[src/rtl/maple_tx_pkg.sv]
// Shared definitions for the Maple bus transmitter.
// Contents: FSM state encoding, default frame-shape parameters, the idle bus levels
// and a small helper used to size the phase counter.
package maple_tx_pkg;

  typedef enum logic [2:0] {
    StIdle,
    StLead,
    StSync,
    StSyncEnd,
    StData,
    StTail,
    StGuard
  } maple_state_e;

  localparam int unsigned DefSyncToggles = 8;
  localparam int unsigned DefTailPulses  = 2;
  localparam int unsigned DefGuardTicks  = 1;

  // Bus levels while no frame is being sent (matches the top-level tie-off).
  localparam logic IdleP1 = 1'b1;
  localparam logic IdleP5 = 1'b1;
  localparam logic IdleOe = 1'b0;

  function automatic int unsigned max3(int unsigned a, int unsigned b, int unsigned c);
    int unsigned m;
    m = (a > b) ? a : b;
    return (m > c) ? m : c;
  endfunction

endpackage

[src/rtl/maple_tx.sv]
// Maple bus frame transmitter.
// Emits start pattern, MSB-first data and end pattern on SDCKA/SDCKB, one step per tick.
// Ports:
//   clk, rst_n          system clock, async active-low reset
//   tick                one-cycle step enable from the clock divider
//   start               pulse, begins a frame (ignored while busy)
//   data, data_valid,   byte stream; data_last marks the final byte
//   data_last
//   data_ready          pulse, byte consumed
//   busy, done          frame in progress / pulse on return to idle
//   underrun            pulse, a byte was needed but data_valid was low
//   out_p1, out_p5, oe  bus drive values and output enable
module maple_tx
  import maple_tx_pkg::*;
#(
  parameter int unsigned SYNC_TOGGLES = DefSyncToggles,
  parameter int unsigned TAIL_PULSES  = DefTailPulses,
  parameter int unsigned GUARD_TICKS  = DefGuardTicks
) (
  input  logic       clk,
  input  logic       rst_n,
  input  logic       tick,
  input  logic       start,
  input  logic [7:0] data,
  input  logic       data_valid,
  input  logic       data_last,
  output logic       data_ready,
  output logic       busy,
  output logic       done,
  output logic       underrun,
  output logic       out_p1,
  output logic       out_p5,
  output logic       oe
);

  localparam int unsigned PhaseMax = max3(SYNC_TOGGLES, 2 * TAIL_PULSES, GUARD_TICKS);
  localparam int unsigned PhaseW   = $clog2(PhaseMax + 1);

  maple_state_e      state_q, state_d;
  logic [PhaseW-1:0] phase_q, phase_d;
  logic [2:0]        bit_q, bit_d;
  logic [7:0]        shift_q, shift_d;
  logic              last_q, last_d;
  logic              p1_q, p1_d, p5_q, p5_d, oe_q, oe_d;
  logic              busy_q, busy_d, ready_q, ready_d, under_q, under_d, done_q, done_d;

  logic load, to_tail, drive_a, cur_bit;

  always_comb begin
    state_d = state_q;
    phase_d = phase_q;
    bit_d   = bit_q;
    shift_d = shift_q;
    last_d  = last_q;
    p1_d    = p1_q;
    p5_d    = p5_q;
    oe_d    = oe_q;
    busy_d  = busy_q;
    ready_d = 1'b0;
    under_d = 1'b0;
    done_d  = 1'b0;
    load    = 1'b0;
    to_tail = 1'b0;
    drive_a = 1'b0;
    cur_bit = 1'b0;

    unique case (state_q)
      StIdle: begin
        // busy_q doubles as "start accepted, waiting for the next tick".
        if (!busy_q) begin
          if (start) busy_d = 1'b1;
        end else if (tick) begin
          state_d = StLead;
          oe_d    = 1'b1;
          p1_d    = 1'b1;
          p5_d    = 1'b1;
        end
      end
      StLead: begin
        if (tick) begin
          state_d = StSync;
          phase_d = PhaseW'(1);
          p1_d    = 1'b0;
          p5_d    = 1'b0;
        end
      end
      StSync: begin
        if (tick) begin
          if (phase_q == PhaseW'(SYNC_TOGGLES)) begin
            state_d = StSyncEnd;
            p1_d    = 1'b1;
            p5_d    = 1'b1;
          end else begin
            phase_d = phase_q + PhaseW'(1);
            p5_d    = ~p5_q;
          end
        end
      end
      StSyncEnd: begin
        if (tick) load = 1'b1;
      end
      StData: begin
        // phase_q[0] is the half-bit: 0 after tick a, 1 after tick b.
        if (tick) begin
          if (!phase_q[0]) begin
            phase_d = PhaseW'(1);
            if (bit_q[0]) p1_d = 1'b0;
            else          p5_d = 1'b0;
          end else if (bit_q == 3'd0) begin
            if (last_q) to_tail = 1'b1;
            else        load    = 1'b1;
          end else begin
            bit_d   = bit_q - 3'd1;
            phase_d = '0;
            drive_a = 1'b1;
          end
        end
      end
      StTail: begin
        if (tick) begin
          if (phase_q == PhaseW'(2 * TAIL_PULSES)) begin
            // Final p5-high tail step; GUARD keeps these levels.
            state_d = StGuard;
            phase_d = '0;
            p1_d    = 1'b1;
            p5_d    = 1'b1;
          end else begin
            phase_d = phase_q + PhaseW'(1);
            p1_d    = phase_q[0];
          end
        end
      end
      StGuard: begin
        if (tick) begin
          if (phase_q == PhaseW'(GUARD_TICKS)) begin
            state_d = StIdle;
            oe_d    = IdleOe;
            p1_d    = IdleP1;
            p5_d    = IdleP5;
            busy_d  = 1'b0;
            done_d  = 1'b1;
          end else begin
            phase_d = phase_q + PhaseW'(1);
          end
        end
      end
      default: state_d = StIdle;
    endcase

    if (load) begin
      if (data_valid) begin
        ready_d = 1'b1;
        shift_d = data;
        last_d  = data_last;
        bit_d   = 3'd7;
        phase_d = '0;
        state_d = StData;
        drive_a = 1'b1;
      end else begin
        under_d = 1'b1;
        to_tail = 1'b1;
      end
    end

    // Tick a of a bit: odd bits clock on p1 with data on p5, even bits the reverse.
    if (drive_a) begin
      cur_bit = shift_d[bit_d];
      if (bit_d[0]) begin
        p1_d = 1'b1;
        p5_d = cur_bit;
      end else begin
        p5_d = 1'b1;
        p1_d = cur_bit;
      end
    end

    if (to_tail) begin
      state_d = StTail;
      phase_d = '0;
      p1_d    = 1'b1;
      p5_d    = 1'b0;
    end
  end

  always_ff @(posedge clk or negedge rst_n) begin
    if (!rst_n) begin
      state_q <= StIdle;
      phase_q <= '0;
      bit_q   <= 3'd0;
      shift_q <= 8'h00;
      last_q  <= 1'b0;
      p1_q    <= IdleP1;
      p5_q    <= IdleP5;
      oe_q    <= IdleOe;
      busy_q  <= 1'b0;
      ready_q <= 1'b0;
      under_q <= 1'b0;
      done_q  <= 1'b0;
    end else begin
      state_q <= state_d;
      phase_q <= phase_d;
      bit_q   <= bit_d;
      shift_q <= shift_d;
      last_q  <= last_d;
      p1_q    <= p1_d;
      p5_q    <= p5_d;
      oe_q    <= oe_d;
      busy_q  <= busy_d;
      ready_q <= ready_d;
      under_q <= under_d;
      done_q  <= done_d;
    end
  end

  assign out_p1     = p1_q;
  assign out_p5     = p5_q;
  assign oe         = oe_q;
  assign busy       = busy_q;
  assign data_ready = ready_q;
  assign underrun   = under_q;
  assign done       = done_q;

endmodule

[config.mk]
export PLATFORM = asap7
export DESIGN_NAME = maple_tx
export DESIGN_NICKNAME = d
export VERILOG_FILES = /design/src/rtl/maple_tx_pkg.sv /design/src/rtl/maple_tx.sv
export SDC_FILE = /design/constraint.sdc
export NUM_CORES = 1
export LEC_CHECK = 0
export BUFFER_PORTS_ARGS = -buffer_cell BUFx2_ASAP7_75t_R
export CORE_MARGIN = 1
export CORE_UTILIZATION = 50
export CORNER = BC
export CTS_CLUSTER_SIZE = 30
export DETAILED_ROUTE_END_ITERATION = 6
export PLACE_DENSITY = 0.74
export SETUP_SLACK_MARGIN = 50.0
export SLEW_MARGIN = 20
export SYNTH_ARGS = -nofsm -noshare
export SYNTH_HDL_FRONTEND = slang
export SYNTH_SLANG_ARGS = --single-unit
[constraint.sdc]
# times in ps, capacitances in fF
create_clock -name clk -period 220 [get_ports clk]
set_clock_uncertainty 15 [all_clocks]
set_input_delay 33 -clock clk [delete_from_list [all_inputs] [get_ports clk]]
set_output_delay 33 -clock clk [all_outputs]
set_load 1 [all_outputs]
==> results of run 1 <==
## placed cells by master (no fill, tap or decap), drive strengths merged, types with 3 or more instances in the layout
cell type    n
OR2         10
NAND2       16
OAI21       10
OA21        14
INV         27
AND3         8
BUF        105
OA211        5
DFFASRHQN   26
AO21        17
AND4         6
AOI21        5
NOR2         9
AOI211       3
OR3          6
OA31         3
AO32         4
TIEHI       26
AND2        14
## power by group through the flow
| stage | sequential (mW) | combinational [mW] | clock [mW] |
|---|---|---|---|
| floorplan | 0.343 | 0.642 | 0 |
| global placement | 0.340 | 0.889 | 0 |
| detailed placement | 0.341 | 0.892 | 0 |
| CTS | 0.334 | 1.00 | 0.0716 |
| global route | 0.342 | 1.11 | 0.0777 |
| finish | 0.338 | 1.07 | 0.0727 |
## sequential cells by signal, indices dropped and copies added (netlist names)
| register | count |
|---|---|
| busy | 1 |
| out_p5 | 1 |
| oe | 1 |
| state_q | 3 |
| phase_q | 4 |
| shift_q | 8 |
| last_q | 1 |
| done | 1 |
| out_p1 | 1 |
| data_ready | 1 |
| underrun | 1 |
| bit_q | 3 |
## cells by family after synthesis
logic type      Yosys count
buf+inv                  36
compound gates           67
flops                    26
xor+xnor                  1
other cells               1
simple gates             75
## layer usage
layer	vias to the layer above	GRT usage [%]	wire [µm]	part of all wire [%]
M2	1291	20.2	227	36
M1	928	-	-	-
M4	22	2.86	65	10
M7	-	0	0	0
M3	143	17.9	313	50
M6	0	0	0	0
M5	0	2.16	18	2.9
## Yosys cell counts (all sizes together) (4+ instances only)
| library cell | instances |
|---|---|
| OA21 | 14 |
| NAND2 | 16 |
| BUF | 9 |
| AND3 | 8 |
| OA211 | 5 |
| AO21 | 17 |
| OR3 | 6 |
| AND2 | 14 |
| INV | 27 |
| DFFASRHQN | 26 |
| AND4 | 6 |
| NOR2 | 9 |
| OR2 | 10 |
| AO32 | 4 |
| OAI21 | 10 |
| AOI21 | 5 |
## final cells by class
class | count | share of cell area [%]
clock buffers | 3 | 0.553
inverters | 27 | 3.47
multi-input cells | 143 | 40.6
flip-flops and latches | 26 | 24.9
well taps | 54 | 3.98
tie cells | 26 | 2.88
repair buffers | 102 | 23.6
## worst paths after layout
kind                       cells past startpoint  slack, ps      from          to
setup reg to reg                               8        -21  bit_q[0]      out_p1
max in group asynchronous                      3        138     rst_n      out_p1
min in group asynchronous                      3         11     rst_n  state_q[2]
hold reg to reg                                2         33        oe          oe
hold / removal                                 3          1     start        busy
setup / recovery                               8        -21  bit_q[0]      out_p1
## through the flow
| stage | setup TNS, ps | utilization, % |
|---|---|---|
| after floorplan | -106 | - |
| after global placement | -68.0 | 65.3 |
| after detailed placement | -79.3 | 65.3 |
| after CTS | -40.0 | 71.3 |
| after global routing | -102 | 73.9 |
| final | -56.4 | 73.9 |
## worst reg2reg max path: stages, from the launching register on
cell and delay, ps:
DFFASRHQNx1 58, NAND3x1 21, AND5x1 36, AOI21x1 15
BUFx3 19, AO21x1 16, NAND2x1 10, OA221x2 19
OA31x2 21
## what timing repair did
action                     in CTS  in global routing
setup endpoints to repair      26                 28
hold endpoints to repair       32                  1
gates cloned                    0                  0
setup buffers                  15                  6
hold buffers                    9                  1
gates resized for setup        34                 16
pin swaps                      15                 14
==> impl_metrics.tcl, run 1 <==
set metrics [dict create \
    power_mw 1.48 \
    final_layout_size_suffix_gt1_share_pct 53.5 \
    finalHoldViolations 0 \
    placement.io_buffers 20 \
    run_status "finished, violations left" \
    detailedPlacementHpwl_um 441 \
    worst-path-buf-inv 1 \
    dpl-instance-area_um2 34.9 \
    first_pass_grt_wire_length_um 996 \
    ctsHtreeMaxLevel 1 \
    critical_path_peak_fanout 5 \
    grt_setup_unrepaired "true" \
    post_synth_inst_count 206 \
    yosys_warning_total 1 \
    first_iter_violations 35 \
    power.density_cell_area_nw_per_um2 37500 \
    firstDrtPassIters 3 \
    design.portCount 21 \
    failed_checks "setup timing" \
    placementRows 27 \
    crit_slowest_cell "DFFASRHQNx1" \
    peakVddDrop_mv 7.09 \
    sequential_cell_area_in_the_final_layout_um2 9.86 \
    maxCapViolCount 0 \
    max-slew-margin-rel_pct 72.7 \
    cp_cell_sequence "NAND3x1 -> AND5x1 -> AOI21x1 -> BUFx3 -> AO21x1 -> NAND2x1 -> OA221x2 -> OA31x2" \
    register_share_of_total_power_pct 22.8 \
    synth_compound_gate_area_share_pct 29.1 \
    power.share.switching_pct 39.3 \
    die_h_um 9.37 \
    drc 0 \
    power.clock.fraction_pct 4.9 \
    critPathMaxStageDelay_ps 58 \
    final_max_slew_viol_count 0 \
    cts_tree "done" \
    post_synthesis_cell_area_um2 27.2 \
    area_growth_pct 45.5 \
    hold-worst-slack_ps 1.41 \
    power.switching_mw 0.583 \
    crit_arrival_ps 253 \
    finalWorstPathRequiredPeriod_ps 241 \
    p_leak_nw 25.0 \
    route.final.wire_length_um 624 \
    yosys-top-cells-area "DFFASRHQNx1 36%, AO21x1 5.5%, OA21x2 5.3%" \
    layout.cells.non_filler 381 \
    number_of_fillers_in_the_final_layout 278 \
    finalNetCount 343 \
    clkTransAtPathRegs_ps 31 \
    final_critical_path_setup_slack_ps -21.1 \
    routedWlPerCell_um 1.64 \
    dp.cells 347 \
    clock_sinks 26 \
    main_synth_ff_type "DFFASRHQNx1" \
    setup_violations 8 \
    die_width_um 9.37 \
    synth_comb_area_leader "compound AO/OA/AOI/OAI gates" \
    end_kind "flop" \
    worst-slew-pin-transition_ps 87.4 \
    vias_per_cell 6.26 \
    insertion_delay_ps 38 \
    hp-class "in2reg" \
    netlist-cell-type-count 37 \
    timing.fmax_mhz 4150 \
    floorplan.die_area_um2 87.8 \
    count_of_vias_placed_by_the_detailed_router 2384 \
    period_share_pct 110 \
    multi_input_comb_area_um2 16.0 \
    worst_setup_path_start_kind "flop" \
    grt_use_total_pct 8.87 \
    antenna_violation_net_count_after_detailed_routing 0 \
    yosys.area_share.xor_xnor_pct 0.590 \
    synth-seq-cells 26 \
    floorplan.core_area_um2 53.5 \
    grt_max_degree 27 \
    synth_sequential_area_ratio_pct 36.3 \
    worst_path_class_setup "reg2reg" \
    finish.instance_area_um2 39.5 \
    initial_utilization_pct 50.8 \
    cellInternalPower_mw 0.901 \
    finalWeightedCongestion 0.545 \
    cts_buffers 3 \
    globalRoute.totalOverflow 0 \
    clockRootBuffer "BUFx2" \
    synthAdderAreaFrac_pct 0 \
    clk_path_buf_depth 2 \
    synthSimpleGateAreaFrac_pct 26.2 \
    power.share.combinational_pct 72.3 \
    proportion_of_netlist_area_held_by_the_largest_area_contributor_pct 36.3 \
    num_antenna_cells 0 \
    synth-async-reset-ratio_pct 100 \
    dp_worst_setup_slack_ps -23.1 \
    path_delay_family "compound AO/OA/AOI/OAI gates" \
    yosysTopAreaCell "DFFASRHQNx1" \
    timing.critical_path.required_ps 232 \
    syn-mean-instance-area_um2 0.132 \
    first_global_vias 2203 \
]
(Power assumes the default switching activity.)
==> run 2: changes to the inputs <==
REMOVE_ABC_BUFFERS = 1   (was default)
==> impl_metrics.tcl, run 2 (same netlist as run 1, synthesis figures left out) <==
set metrics [dict create \
    clkTransAtPathRegs_ps 33 \
    final_max_slew_viol_count 0 \
    globalRoute.totalOverflow 0 \
    cts_tree "done" \
    failed_checks "setup timing" \
    antenna_violation_net_count_after_detailed_routing 0 \
    cts_buffers 3 \
    flip_flop_count_of_the_largest_register_all_copies_and_words_added 8 \
    worst_r2r_startpoint "state_q[1]" \
    first_pass_grt_wire_length_um 982 \
    grt_max_degree 24 \
    drc 0 \
    worstSetupEndpoint "out_p1" \
    reg_top3 "shift_q (8), phase_q (4)" \
    design.portCount 21 \
    crit_path_start "state_q[1]" \
    placement.io_buffers 20 \
    max-slew-margin-rel_pct 74.2 \
    firstDrtPassIters 4 \
    end_kind "flop" \
    regMostFlops "shift_q" \
    initial_utilization_pct 50.8 \
    route.final.wire_length_um 594 \
    first_global_vias 2272 \
    timing.fmax_mhz 4190 \
    die_h_um 9.37 \
    floorplan.core_area_um2 53.5 \
    num_antenna_cells 0 \
    finalWeightedCongestion 0.556 \
    hp-class "in2reg" \
    worst_path_class_setup "reg2reg" \
    grt_setup_unrepaired "true" \
    crit_arrival_ps 259 \
    worst_setup_path_start_kind "flop" \
    critPathMaxStageDelay_ps 51 \
    crit_slowest_cell "DFFASRHQNx1" \
    insertion_delay_ps 38 \
    worst_r2r_path_depth 8 \
    area_growth_pct 47.2 \
    peakVddDrop_mv 6.67 \
    finalNetCount 345 \
    finalSetupTns_ps -162 \
    maxCapViolCount 0 \
    final_critical_path_setup_slack_ps -18.8 \
    worst-path-buf-inv 1 \
    grt_use_total_pct 8.62 \
    worst-slew-pin-transition_ps 82.5 \
    detailedPlacementHpwl_um 444 \
    finalHoldViolations 0 \
    ctsHtreeMaxLevel 1 \
    vias_per_cell 5.97 \
    most_used_cells_in_the_layout_excluding_fill_and_tap_cells "56 x BUFx3, 33 x BUFx2, 26 x DFFASRHQNx1, 26 x TIEHIx1, 20 x INVx1" \
    layout_commonest_cell "BUFx3" \
    power.density_cell_area_nw_per_um2 36500 \
    routedWlPerCell_um 1.55 \
    number_of_fillers_in_the_final_layout 277 \
    finalWorstPathRequiredPeriod_ps 239 \
    placementRows 27 \
    count_of_vias_placed_by_the_detailed_router 2293 \
    die_width_um 9.37 \
    clk_path_buf_depth 2 \
    period_share_pct 109 \
    p_leak_nw 26.5 \
    setup_violations 14 \
    power_mw 1.46 \
    floorplan.die_area_um2 87.8 \
    setup_slack_on_the_worst_flop_to_flop_path_ps -19 \
    cp_cell_sequence "BUFx3 -> NAND2x2 -> OR4x2 -> OA31x2 -> OA211x2 -> OA21x2 -> OA221x2 -> OA31x2" \
    critical_path_peak_fanout 4 \
    timing.critical_path.required_ps 240 \
    clockRootBuffer "BUFx2" \
    cpMostUsedCell "OA31x2" \
    clock_sinks 26 \
    timing.critical_path.depth 8 \
    first_iter_violations 44 \
    final_layout_size_suffix_gt1_share_pct 53.6 \
    run_status "finished, violations left" \
    path_delay_family "compound AO/OA/AOI/OAI gates" \
    rr_endpoint "out_p1" \
]
run 2: changes by cell type in the layout (fill, tap and decap cells not counted), moves of 2 or more:
cell     previous run  this run
AO21x1             17        15
INVx4               3         0
BUFx12f             0         2
INVx2               2         5
AO21x2              0         2
BUFx3              58        56
run 2: worst min path at each step:
stage | from | to | slack [ps] | depth (start not counted)
4_1_cts | data[5] | shift_q[5] | 2 | 3
5_1_grt | data[5] | shift_q[5] | 0.7 | 3
2_1_floorplan | rst_n | out_p1 | -8 | 0
3_3_place_gp | oe | oe | 31 | 2
6_report | data[5] | shift_q[5] | 2 | 3
3_5_place_dp | shift_q[7] | shift_q[7] | 32 | 2
run 2: stage by stage:
stage | cell area, µm² | utilization [%] | hold slack [ps] | cells | worst slack (ps)
6_report | 40.0 | 74.7 | 1.86 | 384 | -18.8
5_1_grt | 40.0 | 74.7 | 0.735 | 384 | -23.0
4_1_cts | 39.0 | 72.8 | 1.51 | 381 | -16.9
3_5_place_dp | 35.5 | 66.4 | 31.9 | 353 | -17.1
3_3_place_gp | 35.5 | 66.4 | 31.0 | 353 | -14.6
2_1_floorplan | 27.4 | - | -7.79 | 222 | -90.0
run 2: final cells by class:
type                            count  area, µm²  area share (%)
Multi-Input combinational cell    143       15.8            39.5
Clock buffer                        4      0.394           0.984
Sequential cell                    26       9.86            24.6
Tie cell                           26       1.14            2.84
Tap cell                           54       1.57            3.94
Timing Repair Buffer              104       9.89            24.7
Inverter                           27       1.34            3.35
run 2: worst reg2reg max path, delay by kind of cell (launching register included):
| kind | cells | stage delay, ps |
|---|---|---|
| compound gates | 5 | 111 |
| flops | 1 | 51 |
| simple gates | 2 | 41 |
| buf+inv | 1 | 18 |
run 2: per-layer routing:
layer | vias up | GRT usage (%) | routed length [µm]
M4 | 14 | 1.88 | 40
M7 | - | 0 | 0
M3 | 95 | 21.4 | 348
M5 | 0 | 1.08 | 10
M1 | 933 | - | -
M2 | 1251 | 16.6 | 195
M6 | 0 | 0 | 0
run 2: power by group:
group          total, mW  leakage [nW]  internal, mW  switching (mW)
combinational       1.03          23.2         0.580           0.450
clock             0.0932         0.283        0.0392          0.0540
sequential         0.339          3.04         0.277          0.0624
total               1.46          26.5         0.896           0.566
run 2: repair_timing:
item,4_1_cts,5_1_grt
hold endpoints to repair,32,0
setup endpoints to repair,26,28
pin swaps,12,7
hold buffers,11,0
gates resized for setup,28,15
setup buffers,13,3
gates cloned,0,0
==> run 3: changes to the inputs <==
ABC_AREA = 1   (was default)
PLACE_DENSITY = 0.73   (was 0.74)
==> impl_metrics.tcl, run 3 <==
set metrics [dict create \
    layout.cells.non_filler 434 \
    final_max_slew_viol_count 0 \
    worst-slew-pin-transition_ps 62.4 \
    peakVddDrop_mv 7.01 \
    flip_flop_count_of_the_largest_register_all_copies_and_words_added 8 \
    vias_per_cell 5.86 \
    clock_sinks 26 \
    period_share_pct 118 \
    finalSetupTns_ps -144 \
    most_used_cells_in_the_layout_excluding_fill_and_tap_cells "67 x BUFx3, 32 x NOR2x1, 28 x INVx1, 28 x BUFx2" \
    regMostFlops "shift_q" \
    critical_path_peak_fanout 6 \
    setup_slack_on_the_worst_flop_to_flop_path_ps -40 \
    finish.instance_area_um2 43.2 \
    finalNetCount 393 \
    netlist-cell-type-count 31 \
    end_kind "flop" \
    dpl-instance-area_um2 39.1 \
    netlist_top_cells_count "44 x INVx1, 37 x NOR2x1, 26 x DFFASRHQNx1" \
    routedWlPerCell_um 1.48 \
    drc 0 \
    placement.io_buffers 20 \
    finalWeightedCongestion 0.582 \
    ctsHtreeMaxLevel 1 \
    yosys-top-cells-area "DFFASRHQNx1 33%, NOR2x1 11%, AOI21x1 8.5%" \
    clk_path_buf_depth 2 \
    first_global_vias 2358 \
    layout_commonest_cell "BUFx3" \
    power.density_cell_area_nw_per_um2 34800 \
    timing.critical_path.required_ps 231 \
    area_growth_pct 43.0 \
    grt_use_total_pct 8.58 \
    die_h_um 9.77 \
    most_common_cell_in_the_netlist "INVx1" \
    hp-class "in2async" \
    yosysTopAreaCell "DFFASRHQNx1" \
    design.portCount 21 \
    post_synthesis_cell_area_um2 30.2 \
    count_of_vias_placed_by_the_detailed_router 2544 \
    finalWorstPathRequiredPeriod_ps 260 \
    failed_checks "setup timing" \
    timing.fmax_mhz 3850 \
    power_mw 1.50 \
    setup_violations 10 \
    floorplan.core_area_um2 58.4 \
    worst_path_class_setup "reg2reg" \
    cts_tree "done" \
    clockRootBuffer "BUFx2" \
    finalHoldViolations 0 \
    post_synth_inst_count 248 \
    insertion_delay_ps 40 \
    reg_top3 "shift_q (8), phase_q (4)" \
    yosys_warning_total 1 \
    worst_setup_path_start_kind "flop" \
    floorplan.die_area_um2 95.5 \
    grt_setup_unrepaired "true" \
    max-slew-margin-rel_pct 80.5 \
    grt_max_degree 20 \
    synth_sequential_area_ratio_pct 32.6 \
    synth-async-reset-ratio_pct 100 \
    main_synth_ff_type "DFFASRHQNx1" \
    syn-mean-instance-area_um2 0.122 \
    num_antenna_cells 0 \
    run_status "finished, violations left" \
    placementRows 28 \
    synth-seq-cells 26 \
    maxCapViolCount 0 \
    final_critical_path_setup_slack_ps -39.8 \
    route.final.wire_length_um 642 \
    antenna_violation_net_count_after_detailed_routing 0 \
    crit_arrival_ps 271 \
    p_leak_nw 27.0 \
    postLayoutCoreUtil_pct 74.1 \
    dp.cells 403 \
    die_width_um 9.77 \
    clkTransAtPathRegs_ps 35 \
    initial_utilization_pct 51.8 \
    final_layout_size_suffix_gt1_share_pct 45.2 \
    cts_buffers 3 \
    detailedPlacementHpwl_um 485 \
    first_iter_violations 46 \
    first_pass_grt_wire_length_mm 1.07 \
    proportion_of_netlist_area_held_by_the_largest_area_contributor_pct 32.6 \
    globalRoute.totalOverflow 0 \
    firstDrtPassIters 4 \
]
-- run 3: cell families (layout without fill, tap and decap cells) --
logic type             Yosys count  in the layout  share of synthesized area (%)
AND/OR/NAND/NOR                102            103                           34.1
flip-flops                      26             26                           32.6
AO/OA/AOI/OAI                   63             63                           22.8
buffers and inverters           56            160                           10.4
other                            1             26                          0.145
-- run 3: report_power, final --
group	switching [mW]	internal, mW	total (mW)
registers	0.0637	0.269	0.333
clock network	0.0593	0.0216	0.0809
logic	0.554	0.536	1.09
-- run 3: cell type report --
class                   count  area [µm²]
repair buffers            107        9.84
multi-input cells         166        17.9
flip-flops and latches     26        9.86
tie cells                  26        1.14
inverters                  49        2.54
well taps                  56        1.63
clock buffers               3       0.219
clock inverters             1      0.0729
fillers                   291        15.1
-- run 3: through the flow --
step	setup slack (ps)	hold slack, ps
floorplan	-77.6	-7.79
global placement	-32.0	31.3
detailed placement	-35.8	31.7
CTS	-40.4	0.404
global route	-48.7	4.55
finish	-39.8	3.64
-- run 3: critical path, cell delays in order, from the launching register on --
cell         delay (ps)
DFFASRHQNx1          61
NAND2x2              13
NOR2x2               18
AOI21x1              16
BUFx3                17
BUFx6f               13
NOR2x2                9
NOR2x1               15
NAND2x1              15
OA22x2               20
BUFx3                13
NAND3x1               7
OAI21x1              10
-- run 3: final timing paths --
path,start,to,depth (start not counted)
max in group asynchronous,rst_n,shift_q[3],4
min reg2reg,oe,oe,2
min,rst_n,last_q,3
max reg2reg,state_q[1],out_p1,12
min in group clk,tick,phase_q[0],3
max,state_q[1],out_p1,12
-- run 3: per-layer routing --
layer / vias to the layer above / wire length (µm) / global-route usage, % / part of all wire [%]
M7: - / 0 / 0 / 0
M6: 0 / 0 / 0 / 0
M5: 0 / 18 / 2.45 / 2.8
M4: 18 / 57 / 1.09 / 8.9
M3: 126 / 324 / 17.5 / 50
M2: 1371 / 242 / 20.5 / 38
M1: 1029 / - / - / -
-- run 3: what timing repair did --
item                                   in CTS  in global routing
endpoints found under the hold margin      25                  1
gates resized for setup                    33                 10
hold buffers                                4                  1
setup buffers                              10                 11
pin swaps                                  31                 16
setup endpoints to repair                  26                 27
gates cloned                                1                  0
